### config.mk
export PLATFORM = asap7
export DESIGN_NAME = button_conditioner
export DESIGN_NICKNAME = d
export VERILOG_FILES = /design/src/rtl/button_conditioner.sv
export SDC_FILE = /design/constraint.sdc
export NUM_CORES = 1
export LEC_CHECK = 0
export ABC_CLOCK_PERIOD_IN_PS = 319
export BUFFER_PORTS_ARGS = -buffer_cell BUFx2_ASAP7_75t_R
export CAP_MARGIN = 20
export CORE_UTILIZATION = 26
export CORNER = BC
export CTS_BUF_LIST = BUFx2_ASAP7_75t_R
export DETAILED_ROUTE_END_ITERATION = 6
export PLACE_DENSITY = 0.46
export SLEW_MARGIN = 25
export SYNTH_ARGS = -nofsm -noshare
export SYNTH_HDL_FRONTEND = slang
export SYNTH_SLANG_ARGS = --single-unit
### constraint.sdc
# times in ps, capacitances in fF
create_clock -name clock -period 319 [get_ports clock]
set_input_delay 0 -clock clock [delete_from_list [all_inputs] [get_ports clock]]
set_output_delay 0 -clock clock [all_outputs]
set_load 1 [all_outputs]
### src/rtl/button_conditioner.sv
// Pushbutton conditioner: 2-flop sync, debounce, press/release/repeat pulses (repeat only with BUTTON_CONDITIONER_AUTOREPEAT_EN).
// Latency: pb_state/pb_down/pb_up change 2+DB_CYCLES rising edges after a clean pb_n transition.
// Backpressure: none; outputs are free-running registered pulses and levels.
module button_conditioner #(
    parameter int DB_CYCLES  = 50000,
    parameter int RPT_DELAY  = 25000000,
    parameter int RPT_PERIOD = 5000000
) (
    input  logic clock,
    input  logic reset_n,
    input  logic pb_n,
    output logic pb_state,
    output logic pb_down,
    output logic pb_up,
    output logic pb_rpt
);

    localparam int DB_W = $clog2(DB_CYCLES);
    localparam logic [DB_W-1:0] DB_MAX = DB_W'(DB_CYCLES - 1);

    generate
        if (DB_CYCLES < 2 || DB_CYCLES > (1 << 20) || RPT_DELAY < 2 || RPT_PERIOD < 2) begin : g_bad_params
            $error("button_conditioner: parameter out of legal range");
        end
    endgenerate

    logic            sync_q1;
    logic            sync_q2;
    logic [DB_W-1:0] db_cnt;
    logic            sync_pressed;
    logic            db_toggle;

    assign sync_pressed = ~sync_q2;
    assign db_toggle    = (sync_pressed != pb_state) && (db_cnt == DB_MAX);

    // Counter only advances while the synchronized level disagrees with pb_state,
    // so any bounce back to the current state restarts the count from zero.
    always_ff @(posedge clock or negedge reset_n) begin
        if (!reset_n) begin
            sync_q1  <= 1'b1;
            sync_q2  <= 1'b1;
            db_cnt   <= '0;
            pb_state <= 1'b0;
            pb_down  <= 1'b0;
            pb_up    <= 1'b0;
        end else begin
            sync_q1 <= pb_n;
            sync_q2 <= sync_q1;
            pb_down <= 1'b0;
            pb_up   <= 1'b0;
            if (sync_pressed == pb_state) begin
                db_cnt <= '0;
            end else if (db_toggle) begin
                db_cnt   <= '0;
                pb_state <= ~pb_state;
                pb_down  <= ~pb_state;
                pb_up    <= pb_state;
            end else begin
                db_cnt <= db_cnt + 1'b1;
            end
        end
    end

`ifdef BUTTON_CONDITIONER_AUTOREPEAT_EN
    localparam int RPT_MAX = (RPT_DELAY > RPT_PERIOD) ? RPT_DELAY : RPT_PERIOD;
    localparam int RPT_W   = $clog2(RPT_MAX);
    localparam logic [RPT_W-1:0] RPT_FIRST = RPT_W'(RPT_DELAY - 1);
    localparam logic [RPT_W-1:0] RPT_NEXT  = RPT_W'(RPT_PERIOD - 1);

    logic [RPT_W-1:0] rpt_cnt;
    logic             rpt_first;

    // The release edge (pb_state 1 with db_toggle) clears the count so no repeat
    // can coincide with or follow pb_up.
    always_ff @(posedge clock or negedge reset_n) begin
        if (!reset_n) begin
            rpt_cnt   <= '0;
            rpt_first <= 1'b1;
            pb_rpt    <= 1'b0;
        end else begin
            pb_rpt <= 1'b0;
            if (!pb_state || db_toggle) begin
                rpt_cnt   <= '0;
                rpt_first <= 1'b1;
            end else if (rpt_cnt == (rpt_first ? RPT_FIRST : RPT_NEXT)) begin
                pb_rpt    <= 1'b1;
                rpt_cnt   <= '0;
                rpt_first <= 1'b0;
            end else begin
                rpt_cnt <= rpt_cnt + 1'b1;
            end
        end
    end
`else
    assign pb_rpt = 1'b0;
`endif

endmodule

# --- After elaboration in Yosys (flattened, before gate mapping) ---
# Cells that the tools add are included.
# Widths: inputs -> output; s select.
op_classes:
  n_addsub: 1
  n_eq_ne: 3
  muxes: 6
  n_bitwise: 3
  n_reduce_logical: 2
op_table:
  columns: ["op", "n"]
  rows:
  - ["$mux 16", 2]
  - ["$add 16x1->16 const B", 1]
  - ["$eq 16x16->1 const B", 1]
  - ["$mux 1", 4]
  - ["$not 1->1", 3]
  - ["$reduce_and 2->1", 1]
  - ["$eq 1x1->1", 1]
  - ["$logic_and 1x1->1", 1]
  - ["$ne 1x1->1", 1]
word_totals:
  register_bits: 21
  in_bits: 3
  output_inout_bits: 4
  wordCells: 21

# --- Depth between registers and ports, before layout ---
# Gate-level depths: netlist of run 1.
depth:
  word_depth: 5
  depth_mapped: 6
  ltp_nobuf: 4

# --- Least setup slack after synthesis of run 1 ---
# No wires, ideal clock.
synth_path:
  path_type: "flip-flop to flip-flop"
  startpoint: "reg db_cnt[1]"
  endpoint: "reg db_cnt[15]"
  setup_time_ps: 14.8
  t_arrival_ps: 192.0
  t_required_ps: 304.2
  setup_slack_ps: 112.2
  path_stages_with_launch: 7
  path_buffers: 2
  synth_period_minus_slack_ps: 206.8
  cell_sequence: "DFFASRHQNx1 -> OR5x1 -> BUFx3 -> OR5x1 -> BUFx6f -> OAI21x1 -> AND3x2"
synth_via:
  elab_chain_cells: 4
  elab_cells_between_ends: 5
  classes_between: "1 x add/sub; 1 x eq/ne; 2 x mux; 1 x reduce/logical"
synth_lines:
  columns: ["item", "line", "rtl"]
  rows:
  - ["start, declared", "29", "logic [DB_W-1:0] db_cnt;"]
  - ["start signal, assigned", "59", "db_cnt <= db_cnt + 1'b1;"]
  - ["branches (longest 2 deep; another with $add 16x1->16)", null, null]
  - ["$mux 16 (*)", "53", "end else if (db_toggle) begin"]
  - ["$mux 16 (*)", "51", "if (sync_pressed == pb_state) begin"]
# Mark *: on every way between the ends.
# A chain may end at the register's enable or synchronous reset.

# --- Final worst setup path of run 1 ---
layout_path:
  startpoint: "reg db_cnt[1]"
  endpoint: "reg db_cnt[10]"
# The elaborated chain is that of the path after synthesis.

==> results.sh, run 1 <==
export IMPL_status="finished clean"
export IMPL_async_reset_ff_share_pct=100.0
export IMPL_drt_iter0_markers=13
export IMPL_grt_usage_pct=3.792
export IMPL_power_density_mw_per_mm2=6673
export IMPL_vias=928
export IMPL_grt_ovfl_total=0
export IMPL_ir_drop_uv=1987
export IMPL_synth_area_leaders="DFFASRHQNx1, OAI21x1, AND3x1, NAND2x1, OA211x2"
export IMPL_vias_per_cell=5.213
export IMPL_cp_end_kind="register"
export IMPL_rsz0062_at_grt="no"
export IMPL_hold_viol_final=0
export IMPL_drc=0
export IMPL_synth_area_um2=14.81
export IMPL_cap_violations=0
export IMPL_required_ps=342
export IMPL_grt_pass1_vias=891
export IMPL_crit_chain="OR5x1, OR5x1, XNOR2x2, AND2x2"
export IMPL_postCtsSetupRepairBufs=0
export IMPL_n_antenna_cell=0
export IMPL_dieArea_um2=91.16
export IMPL_grt_pass1_wl_um=424
export IMPL_clk_path_buf_depth=2
export IMPL_total_power_w=0.0001205
export IMPL_cpMaxStageDelayCell="OR5x1"
export IMPL_power_static_leakage_nw=7.251
export IMPL_die_h_um=9.548
export IMPL_clock_skew_ps=3.286
export IMPL_slew_violations=0
export IMPL_start_util_pct=27.07
export IMPL_critPathMaxStageDelay_ps=66
export IMPL_synth_seq_area_share_pct=53.74
export IMPL_synthCells=92
export IMPL_syn_to_final_growth_pct=21.85
export IMPL_synth_ff_latch_count=21
export IMPL_crit_fanout=12
export IMPL_setup_viol=0
export IMPL_synth_distinct_cells=24
export IMPL_synth_top_area_share_pct=53.74
export IMPL_relSlewSlack_pct=75.20
export IMPL_period_share_pct=73.93
export IMPL_nets=128
export IMPL_clk_pin_slew_ps=26
export IMPL_ant_nets=0
export IMPL_worstPathArrival_ps=259
export IMPL_synth_most_common_cell="DFFASRHQNx1"
export IMPL_final_util_pct=32.99
export IMPL_coreArea_um2=54.72
export IMPL_synth_largest_area_cell="DFFASRHQNx1"
export IMPL_cp_common_cell="OR5x1"
export IMPL_hp_class="input pin to async pin"
export IMPL_path_buf_inv=0
export IMPL_synthTopCellsByCount="DFFASRHQNx1, INVx1, AND3x1, OAI21x1, NAND2x1"
export IMPL_clock_sinks=21
export IMPL_critPathKind="register to register"
export IMPL_routed_wl_um=251
export IMPL_yosys_warnings=1
export IMPL_firstDrtPassIters=3
export IMPL_row_count=27
export IMPL_portBuffers=5
export IMPL_dp_hpwl_um=173.1
export IMPL_wl_per_cell_um=1.410
export IMPL_fin_crit_ps=235.8
export IMPL_worst_pin_slew_ps=79.36
export IMPL_numCtsBuffers=3
export IMPL_crit_family="simple AND/OR/NAND/NOR gates"
export IMPL_synth_avg_cell_area_um2=0.1610
export IMPL_fmax_mhz=4240
export IMPL_startpoint_type="register"
export IMPL_ios=7
export IMPL_layout_drive_gt1_share_pct=30.65
export IMPL_clk_latency_ps=35
export IMPL_h_tree_depth=1
export IMPL_gp_congestion=0.5034
export IMPL_cts_root_buf="BUFx2"
export IMPL_cts_tree="done"
export IMPL_cts_resized=0
export IMPL_die_w_um=9.548
export IMPL_grt_start_max_net_pins=22
export IMPL_tns_ps=0
export IMPL_synth_main_ff_cell="DFFASRHQNx1"
[cells in the final DEF, fill, tap and decap left out]
cell type	instances
TIELOx1	1
AND3x1	9
OR5x1	3
NOR3x1	1
TIEHIx1	21
OAI21x1	7
INVx1	10
OR3x4	2
XNOR2x2	2
OR4x2	2
OA31x2	1
XOR2x2	2
DFFASRHQNx1	21
OR2x2	3
OR3x1	3
OA211x2	4
OA21x2	1
NAND2x1	6
AND3x2	1
OR4x1	4
BUFx2	16
AND2x2	4
[worst paths after layout]
check / from / endpoint / slack (ps) / cells past startpoint
setup reg to reg: db_cnt[1] / db_cnt[10] / 83 / 4
min in group clock: pb_n / sync_q1 / 9 / 5
setup / recovery: db_cnt[1] / db_cnt[10] / 83 / 4
hold / removal: reset_n / db_cnt[3] / 3 / 4
max in group asynchronous: reset_n / sync_q2 / 269 / 4
hold reg to reg: sync_q1 / sync_q2 / 33 / 1
[metal layers]
metal / wire length, um / track usage [%]
M7: 0 / 0
M6: 0 / 0
M5: 7 / 1.248
M4: 13 / 1.608
M3: 125 / 7.410
M2: 105 / 8.250
[timing repair]
item / in CTS / in global routing
endpoints found under the setup margin: 0 / 0
endpoints found under the hold margin: 22 / 0
hold buffers: 7 / 0
[worst min-delay path, delay by kind of cell]
kind,cells,cell delay [ps]
buffers and inverters,4,65
[flip-flops by register name, summed over array words and instances, names as in the netlist]
name / cells
sync_q1: 1
sync_q2: 1
pb_up: 1
pb_down: 1
pb_state: 1
db_cnt: 16
[final cells by class]
| type | instances | area [um2] |
|---|---|---|
| Inverter | 10 | 0.4374 |
| Multi-Input combinational cell | 55 | 5.949 |
| Fill cell | 277 | 36.67 |
| Clock buffer | 4 | 0.2916 |
| Tap cell | 54 | 1.575 |
| Timing Repair Buffer | 12 | 0.8748 |
| Tie cell | 22 | 0.9623 |
| Sequential cell | 21 | 7.961 |
[power breakdown]
group,internal (W),switching (W)
logic,0.00000488,0.00000702
clock network,0.0000168,0.0000303
registers,0.0000591,0.00000232
[cell families (layout without fill, tap and decap cells)]
logic type | after synthesis | count (layout) | synth area share [%]
AOI/OAI and AO/OA | 13 | 13 | 10.83
DFF | 21 | 21 | 53.74
other | 2 | 22 | 0.5906
buffers and inverters | 14 | 26 | 5.512
xor gates and xnor gates | 4 | 4 | 4.331
and+or+nand+nor | 38 | 38 | 25.00
[through the flow]
step	setup slack (ps)	instances	area, um2	hold slack (ps)
final	83.17	178	18.05	2.573
after global routing	76.53	178	18.05	4.815
after CTS	82.98	178	18.05	5.150
after detailed placement	88.13	167	17.25	1.255
after global placement	90.94	167	17.25	1.093
after floorplan	112.2	112	15.69	-25.79
(Power assumes the default switching activity.)
==> run 2: changes to the inputs <==
--- a/config.mk
+++ b/config.mk
@@ -5,14 +5,15 @@
 export SDC_FILE = /design/constraint.sdc
 export NUM_CORES = 1
 export LEC_CHECK = 0
-export ABC_CLOCK_PERIOD_IN_PS = 319
+export ABC_AREA = 1
+export ABC_CLOCK_PERIOD_IN_PS = 200
 export BUFFER_PORTS_ARGS = -buffer_cell BUFx2_ASAP7_75t_R
 export CAP_MARGIN = 20
 export CORE_UTILIZATION = 26
 export CORNER = BC
 export CTS_BUF_LIST = BUFx2_ASAP7_75t_R
 export DETAILED_ROUTE_END_ITERATION = 6
-export PLACE_DENSITY = 0.46
+export PLACE_DENSITY = 0.47
 export SLEW_MARGIN = 25
 export SYNTH_ARGS = -nofsm -noshare
 export SYNTH_HDL_FRONTEND = slang
==> constraint.sdc (replaced) <==
# times in ps, capacitances in fF
create_clock -name clock -period 200 [get_ports clock]
set_input_delay 0 -clock clock [delete_from_list [all_inputs] [get_ports clock]]
set_output_delay 0 -clock clock [all_outputs]
set_load 1 [all_outputs]
==> run 2 against run 1 <==
Effect of this change: combinational power rose by 75%; worst setup slack got worse by 64 ps; sequential power rose by 57%; sequential cell count did not move; via count rose by 14%; worst hold slack improved by 0.59 ps; register-to-register slack got worse by 64 ps; cell area rose by 20%; total power rose by 59%; global-route usage fell by 0.30 points.
==> results.sh, run 2 <==
export IMPL_seqPwrFrac_pct=50.6
export IMPL_startpoint_type="register"
export IMPL_drc=0
export IMPL_dp_hpwl_um=213.6
export IMPL_rrSetupSlack_ps=19
export IMPL_final_util_pct=32.19
export IMPL_hp_class="input pin to async pin"
export IMPL_top_register="db_cnt"
export IMPL_syn_to_final_growth_pct=19.25
export IMPL_crit_chain="NOR2x2, NAND2x2, NOR2x2, NAND2x1, XNOR2x2, NOR2x1"
export IMPL_fmax_mhz=5533
export IMPL_largest_reg_flops=16
export IMPL_cap_violations=0
export IMPL_power_switching_w=0.00006821
export IMPL_grt_pass1_wl_um=482
export IMPL_cts_root_buf="BUFx2"
export IMPL_ir_drop_uv=2502
export IMPL_clk_pin_slew_ps=28
export IMPL_synthTopCellsByCount="DFFASRHQNx1, NOR2x1, NAND2x1, INVx1"
export IMPL_synth_top_area_share_pct=43.79
export IMPL_async_reset_ff_share_pct=100.0
export IMPL_coreArea_um2=67.36
export IMPL_hold_viol_final=0
export IMPL_synth_area_um2=18.18
export IMPL_portBuffers=5
export IMPL_firstDrtPassIters=3
export IMPL_synth_largest_area_cell="DFFASRHQNx1"
export IMPL_grt_start_max_net_pins=22
export IMPL_postCtsSetupRepairBufs=0
export IMPL_cp_end_kind="register"
export IMPL_row_count=30
export IMPL_critPathKind="register to register"
export IMPL_h_tree_depth=1
export IMPL_cts_tree="done"
export IMPL_nFillCells=312
export IMPL_synth_area_leaders="DFFASRHQNx1, NOR2x1, NAND2x1, NAND3x1, NOR2x2"
export IMPL_start_util_pct=26.99
export IMPL_power_static_leakage_nw=9.195
export IMPL_worst_pin_slew_ps=72.20
export IMPL_clk_latency_ps=36
export IMPL_synth_avg_cell_area_um2=0.1443
export IMPL_tns_ps=0
export IMPL_crit_fanout=9
export IMPL_p_clk_share_pct=38.5
export IMPL_cp_common_cell="NOR2x2"
export IMPL_clock_skew_ps=3.093
export IMPL_grt_ovfl_total=0
export IMPL_period_share_pct=90.37
export IMPL_layout_drive_gt1_share_pct=25.00
export IMPL_synth_main_ff_cell="DFFASRHQNx1"
export IMPL_nets=164
export IMPL_worstPathArrival_ps=203
export IMPL_relSlewSlack_pct=77.44
export IMPL_setup_worst_path_start="db_cnt[0]"
export IMPL_clock_sinks=21
export IMPL_setup_viol=0
export IMPL_worstSetupEndpoint="db_cnt[9]"
export IMPL_routed_wl_um=280
export IMPL_synth_ff_latch_count=21
export IMPL_pwr_share_comb_pct=10.9
export IMPL_grt_pass1_vias=1051
export IMPL_ff2ff_path_depth=6
export IMPL_ios=7
export IMPL_vias=1059
export IMPL_r2r_end="db_cnt[9]"
export IMPL_die_w_um=10.36
export IMPL_grt_usage_pct=3.495
export IMPL_fin_crit_ps=180.7
export IMPL_synth_distinct_cells=26
export IMPL_synthCells=126
export IMPL_gp_congestion=0.4948
export IMPL_r2r_start="db_cnt[0]"
export IMPL_ant_nets=0
export IMPL_rsz0062_at_grt="no"
export IMPL_clk_path_buf_depth=2
export IMPL_drt_iter0_markers=8
export IMPL_cpMaxStageDelayCell="DFFASRHQNx1"
export IMPL_n_antenna_cell=0
export IMPL_vias_per_cell=4.814
export IMPL_wl_per_cell_um=1.273
export IMPL_power_density_mw_per_mm2=8827
export IMPL_required_ps=223
export IMPL_intPower_w=0.0001232
export IMPL_die_h_um=10.36
export IMPL_slew_violations=0
export IMPL_critPathMaxStageDelay_ps=56
export IMPL_synth_seq_area_share_pct=43.79
export IMPL_status="finished clean"
export IMPL_switching_share_pct=35.64
export IMPL_dieArea_um2=107.4
export IMPL_numCtsBuffers=3
export IMPL_yosys_warnings=1
export IMPL_layout_common_cells="NOR2x1, DFFASRHQNx1, TIEHIx1"
-- run 2: changes by cell type after synthesis, moves of 3 or more --
cell and change:
NOR2x1 +21, NAND2x1 +10, NAND3x1 +7, NOR2x2 +6, AO21x1 +5, OAI21x1 -5
AOI21x1 +4, OA211x2 -4, OR4x1 -4, OR5x1 -3
-- run 2: through the flow --
stage | hold slack [ps] | worst slack [ps] | power, W | instance area (um2) | cells
2_1_floorplan | -25.79 | 35.28 | 0.0001129 | 19.06 | 146
3_3_place_gp | 1.105 | 24.93 | 0.0001176 | 20.89 | 209
3_5_place_dp | 1.119 | 25.04 | 0.0001178 | 20.89 | 209
4_1_cts | 4.077 | 19.43 | 0.0001942 | 21.68 | 220
5_1_grt | 4.775 | 11.65 | 0.0001984 | 21.68 | 220
6_report | 3.164 | 19.26 | 0.0001914 | 21.68 | 220
-- run 2: area by class of cell --
class / count / area (um2) / share of cell area [%]
inverters: 14 / 0.6707 / 3.093
tie cells: 22 / 0.9623 / 4.438
clock inverters: 1 / 0.05832 / 0.2690
repair buffers: 14 / 1.050 / 4.842
well taps: 60 / 1.750 / 8.070
multi-input cells: 85 / 9.010 / 41.56
flip-flops and latches: 21 / 7.961 / 36.72
clock buffers: 3 / 0.2187 / 1.009
-- run 2: routing by layer --
layer | GRT usage (%) | vias to the layer above | wire (um)
M3 | 6.737 | 32 | 141
M6 | 0 | 0 | 0
M5 | 1.083 | 0 | 6
M1 | - | 428 | -
M7 | 0 | - | 0
M2 | 7.875 | 592 | 115
M4 | 1.376 | 7 | 16
-- run 2: how the worst min path moves through the flow --
stage,from,to
after floorplan,reset_n,sync_q1
after global placement,pb_n,sync_q1
after detailed placement,pb_n,sync_q1
after CTS,reset_n,pb_down
after global routing,reset_n,pb_down
final,reset_n,pb_up
-- run 2: logic make-up (layout without fill, tap and decap cells) --
family / after synthesis / in the layout / share of synthesized area [%]
compound gates: 13 / 13 / 7.378
xor+xnor: 4 / 4 / 3.689
buf+inv: 18 / 32 / 6.175
flops: 21 / 21 / 43.79
other cells: 2 / 22 / 0.4812
simple gates: 68 / 68 / 38.49
-- run 2: worst max-delay path: cells and delay by family (launching register included) --
family / cells / cell delay [ps]
XOR/XNOR: 1 / 26
flip-flops: 1 / 56
AND/OR/NAND/NOR: 5 / 80
-- run 2: what timing repair did --
item                      in CTS  in global routing
hold endpoints to repair      22                  0
hold buffers                   7                  0
gates resized for setup        0                  0
-- run 2: power by group through the flow --
stage	clock, W	combinational [W]	sequential [W]
5_1_grt	0.0000792	0.0000222	0.0000970
3_3_place_gp	0	0.0000178	0.0000998
4_1_cts	0.0000765	0.0000209	0.0000969
3_5_place_dp	0	0.0000179	0.000100
6_report	0.0000737	0.0000208	0.0000968
2_1_floorplan	0	0.0000132	0.0000997
==> run 3: changes to the inputs <==
--- a/config.mk
+++ b/config.mk
@@ -8,12 +8,11 @@
 export ABC_AREA = 1
 export ABC_CLOCK_PERIOD_IN_PS = 200
 export BUFFER_PORTS_ARGS = -buffer_cell BUFx2_ASAP7_75t_R
-export CAP_MARGIN = 20
-export CORE_UTILIZATION = 26
+export CORE_UTILIZATION = 51
 export CORNER = BC
 export CTS_BUF_LIST = BUFx2_ASAP7_75t_R
 export DETAILED_ROUTE_END_ITERATION = 6
-export PLACE_DENSITY = 0.47
+export PLACE_DENSITY = 0.76
 export SLEW_MARGIN = 25
 export SYNTH_ARGS = -nofsm -noshare
 export SYNTH_HDL_FRONTEND = slang
==> run 3 against run 2 <==
Effect of this change: wire length decreased by 6.4%; sequential cell count unchanged; largest cell class unchanged; total power increased by 1.5%; largest power group unchanged; clock-buffer cell count unchanged; combinational power about the same; utilization increased by 31 points; fmax about the same.
==> results.sh, run 3 (synthesis gave the netlist of run 2 again) <==
export IMPL_startpoint_type="register"
export IMPL_grt_ovfl_total=0
export IMPL_numCtsBuffers=3
export IMPL_power_switching_w=0.00006945
export IMPL_dp_hpwl_um=205.9
export IMPL_drc=0
export IMPL_clk_latency_ps=36
export IMPL_ios=7
export IMPL_cts_hold_buf=7
export IMPL_worst_pin_slew_ps=69.39
export IMPL_vias_per_cell=5.248
export IMPL_wl_m3_um=138
export IMPL_p_clk_share_pct=39.5
export IMPL_crit_chain="NOR2x2, NAND2x2, NOR2x2, NAND2x1, XNOR2x2, NOR2x1"
export IMPL_total_power_w=0.0001943
export IMPL_power_density_mw_per_mm2=9172
export IMPL_fmax_mhz=5536
export IMPL_setup_viol=0
export IMPL_rsz0062_at_grt="no"
export IMPL_h_tree_depth=1
export IMPL_layout_drive_gt1_share_pct=25.00
export IMPL_row_count=21
export IMPL_syn_to_final_growth_pct=16.52
export IMPL_multi_input_area_um2=9.010
export IMPL_firstDrtPassIters=3
export IMPL_crit_fanout=9
export IMPL_clk_pin_slew_ps=28
export IMPL_grt_start_max_net_pins=22
export IMPL_n_antenna_cell=0
export IMPL_cts_tree="done"
export IMPL_hold_slack_ps=3.293
export IMPL_cts_resized=0
export IMPL_switching_share_pct=35.74
export IMPL_drt_iter0_markers=7
export IMPL_top_register="db_cnt"
export IMPL_largest_reg_flops=16
export IMPL_dieArea_um2=63.52
export IMPL_die_h_um=7.970
export IMPL_seq_area_um2=7.961
export IMPL_crit_family="simple AND/OR/NAND/NOR gates"
export IMPL_ant_nets=0
export IMPL_status="finished clean"
export IMPL_intPower_w=0.0001248
export IMPL_pwr_share_comb_pct=10.7
export IMPL_clock_skew_ps=3.053
export IMPL_grt_pass1_vias=1038
export IMPL_grt_pass1_wl_um=458
export IMPL_stdcell_count=202
export IMPL_slew_violations=0
export IMPL_ir_drop_uv=2968
export IMPL_worstPathArrival_ps=204
export IMPL_nFillCells=169
export IMPL_wl_m4_um=15
export IMPL_critPathKind="register to register"
export IMPL_layout_common_cells="NOR2x1, DFFASRHQNx1, TIEHIx1"
export IMPL_critPathMaxStageDelay_ps=56
export IMPL_cp_end_kind="register"
export IMPL_cpMaxStageDelayCell="DFFASRHQNx1"
export IMPL_cts_root_buf="BUFx2"
export IMPL_gp_congestion=0.4959
export IMPL_dp_cells=191
export IMPL_postCtsSetupRepairBufs=0
export IMPL_period_share_pct=90.31
export IMPL_seqPwrFrac_pct=49.8
export IMPL_die_w_um=7.970
export IMPL_cap_violations=0
export IMPL_cp_common_cell="NOR2x2"
export IMPL_grt_usage_pct=5.977
export IMPL_hold_viol_final=0
export IMPL_vias=1060
export IMPL_coreArea_um2=33.68
export IMPL_tns_ps=0
export IMPL_hp_class="input pin to async pin"
export IMPL_fin_crit_ps=180.6
export IMPL_final_util_pct=62.90
export IMPL_start_util_pct=53.98
export IMPL_wl_per_cell_um=1.297
export IMPL_relSlewSlack_pct=78.31
export IMPL_required_ps=223
export IMPL_nets=164
export IMPL_clock_sinks=21
export IMPL_portBuffers=5
export IMPL_clk_path_buf_depth=2
export IMPL_wl_m2_um=100
export IMPL_path_buf_inv=0
export IMPL_routed_wl_um=262
export IMPL_power_static_leakage_nw=9.227
[run 3: cell types whose count changed in the layout (fill, tap and decap cells not counted)]
cell,change
INVx2,-1
INVx4,+1
[run 3: power groups by stage]
| stage | Combinational (W) | Sequential (W) | Clock (W) |
|---|---|---|---|
| 2_1_floorplan | 0.0000132 | 0.0000997 | 0 |
| 3_3_place_gp | 0.0000174 | 0.0000998 | 0 |
| 3_5_place_dp | 0.0000176 | 0.0000999 | 0 |
| 4_1_cts | 0.0000205 | 0.0000968 | 0.0000793 |
| 5_1_grt | 0.0000223 | 0.0000971 | 0.0000820 |
| 6_report | 0.0000208 | 0.0000968 | 0.0000767 |
[run 3: layer usage]
layer  up-vias  GRT usage (%)  share of wire, %
M1         429              -                 -
M2         585          12.88                38
M3          38          12.69                53
M4           8          1.366               5.7
M5           0          2.371               3.1
M6           0              0                 0
M7           -              0                 0
[run 3: metrics by stage]
stage | instance area (um2) | setup slack, ps
after global routing | 21.18 | 13.69
final | 21.18 | 19.38
after detailed placement | 20.37 | 25.68
after floorplan | 19.06 | 35.28
after global placement | 20.37 | 24.52
after CTS | 21.18 | 20.29
[run 3: worst register-to-register path: cells and delay by family, from the launching register on]
kind	cells	stage delay, ps
xor gates and xnor gates	1	27
DFF	1	56
and+or+nand+nor	5	85
[run 3: path summary, 6_finish.rpt]
check                             to      start  slack [ps]  cells after the start
max                        db_cnt[9]  db_cnt[0]          19                      6
min                            pb_up    reset_n           3                      4
max reg2reg                db_cnt[9]  db_cnt[0]          19                      6
min reg2reg                  sync_q2    sync_q1          32                      1
max in group asynchronous    sync_q1    reset_n         159                      4
min in group clock           sync_q1       pb_n           9                      5
[run 3: final cells by class]
type	count	share of cell area [%]
multi-input combinational	85	42.53
clock inverter	1	0.4129
sequential	21	37.58
clock buffer	3	1.032
tie	22	4.542
inverter	14	3.166
tap	42	5.781
timing repair buffer	14	4.955
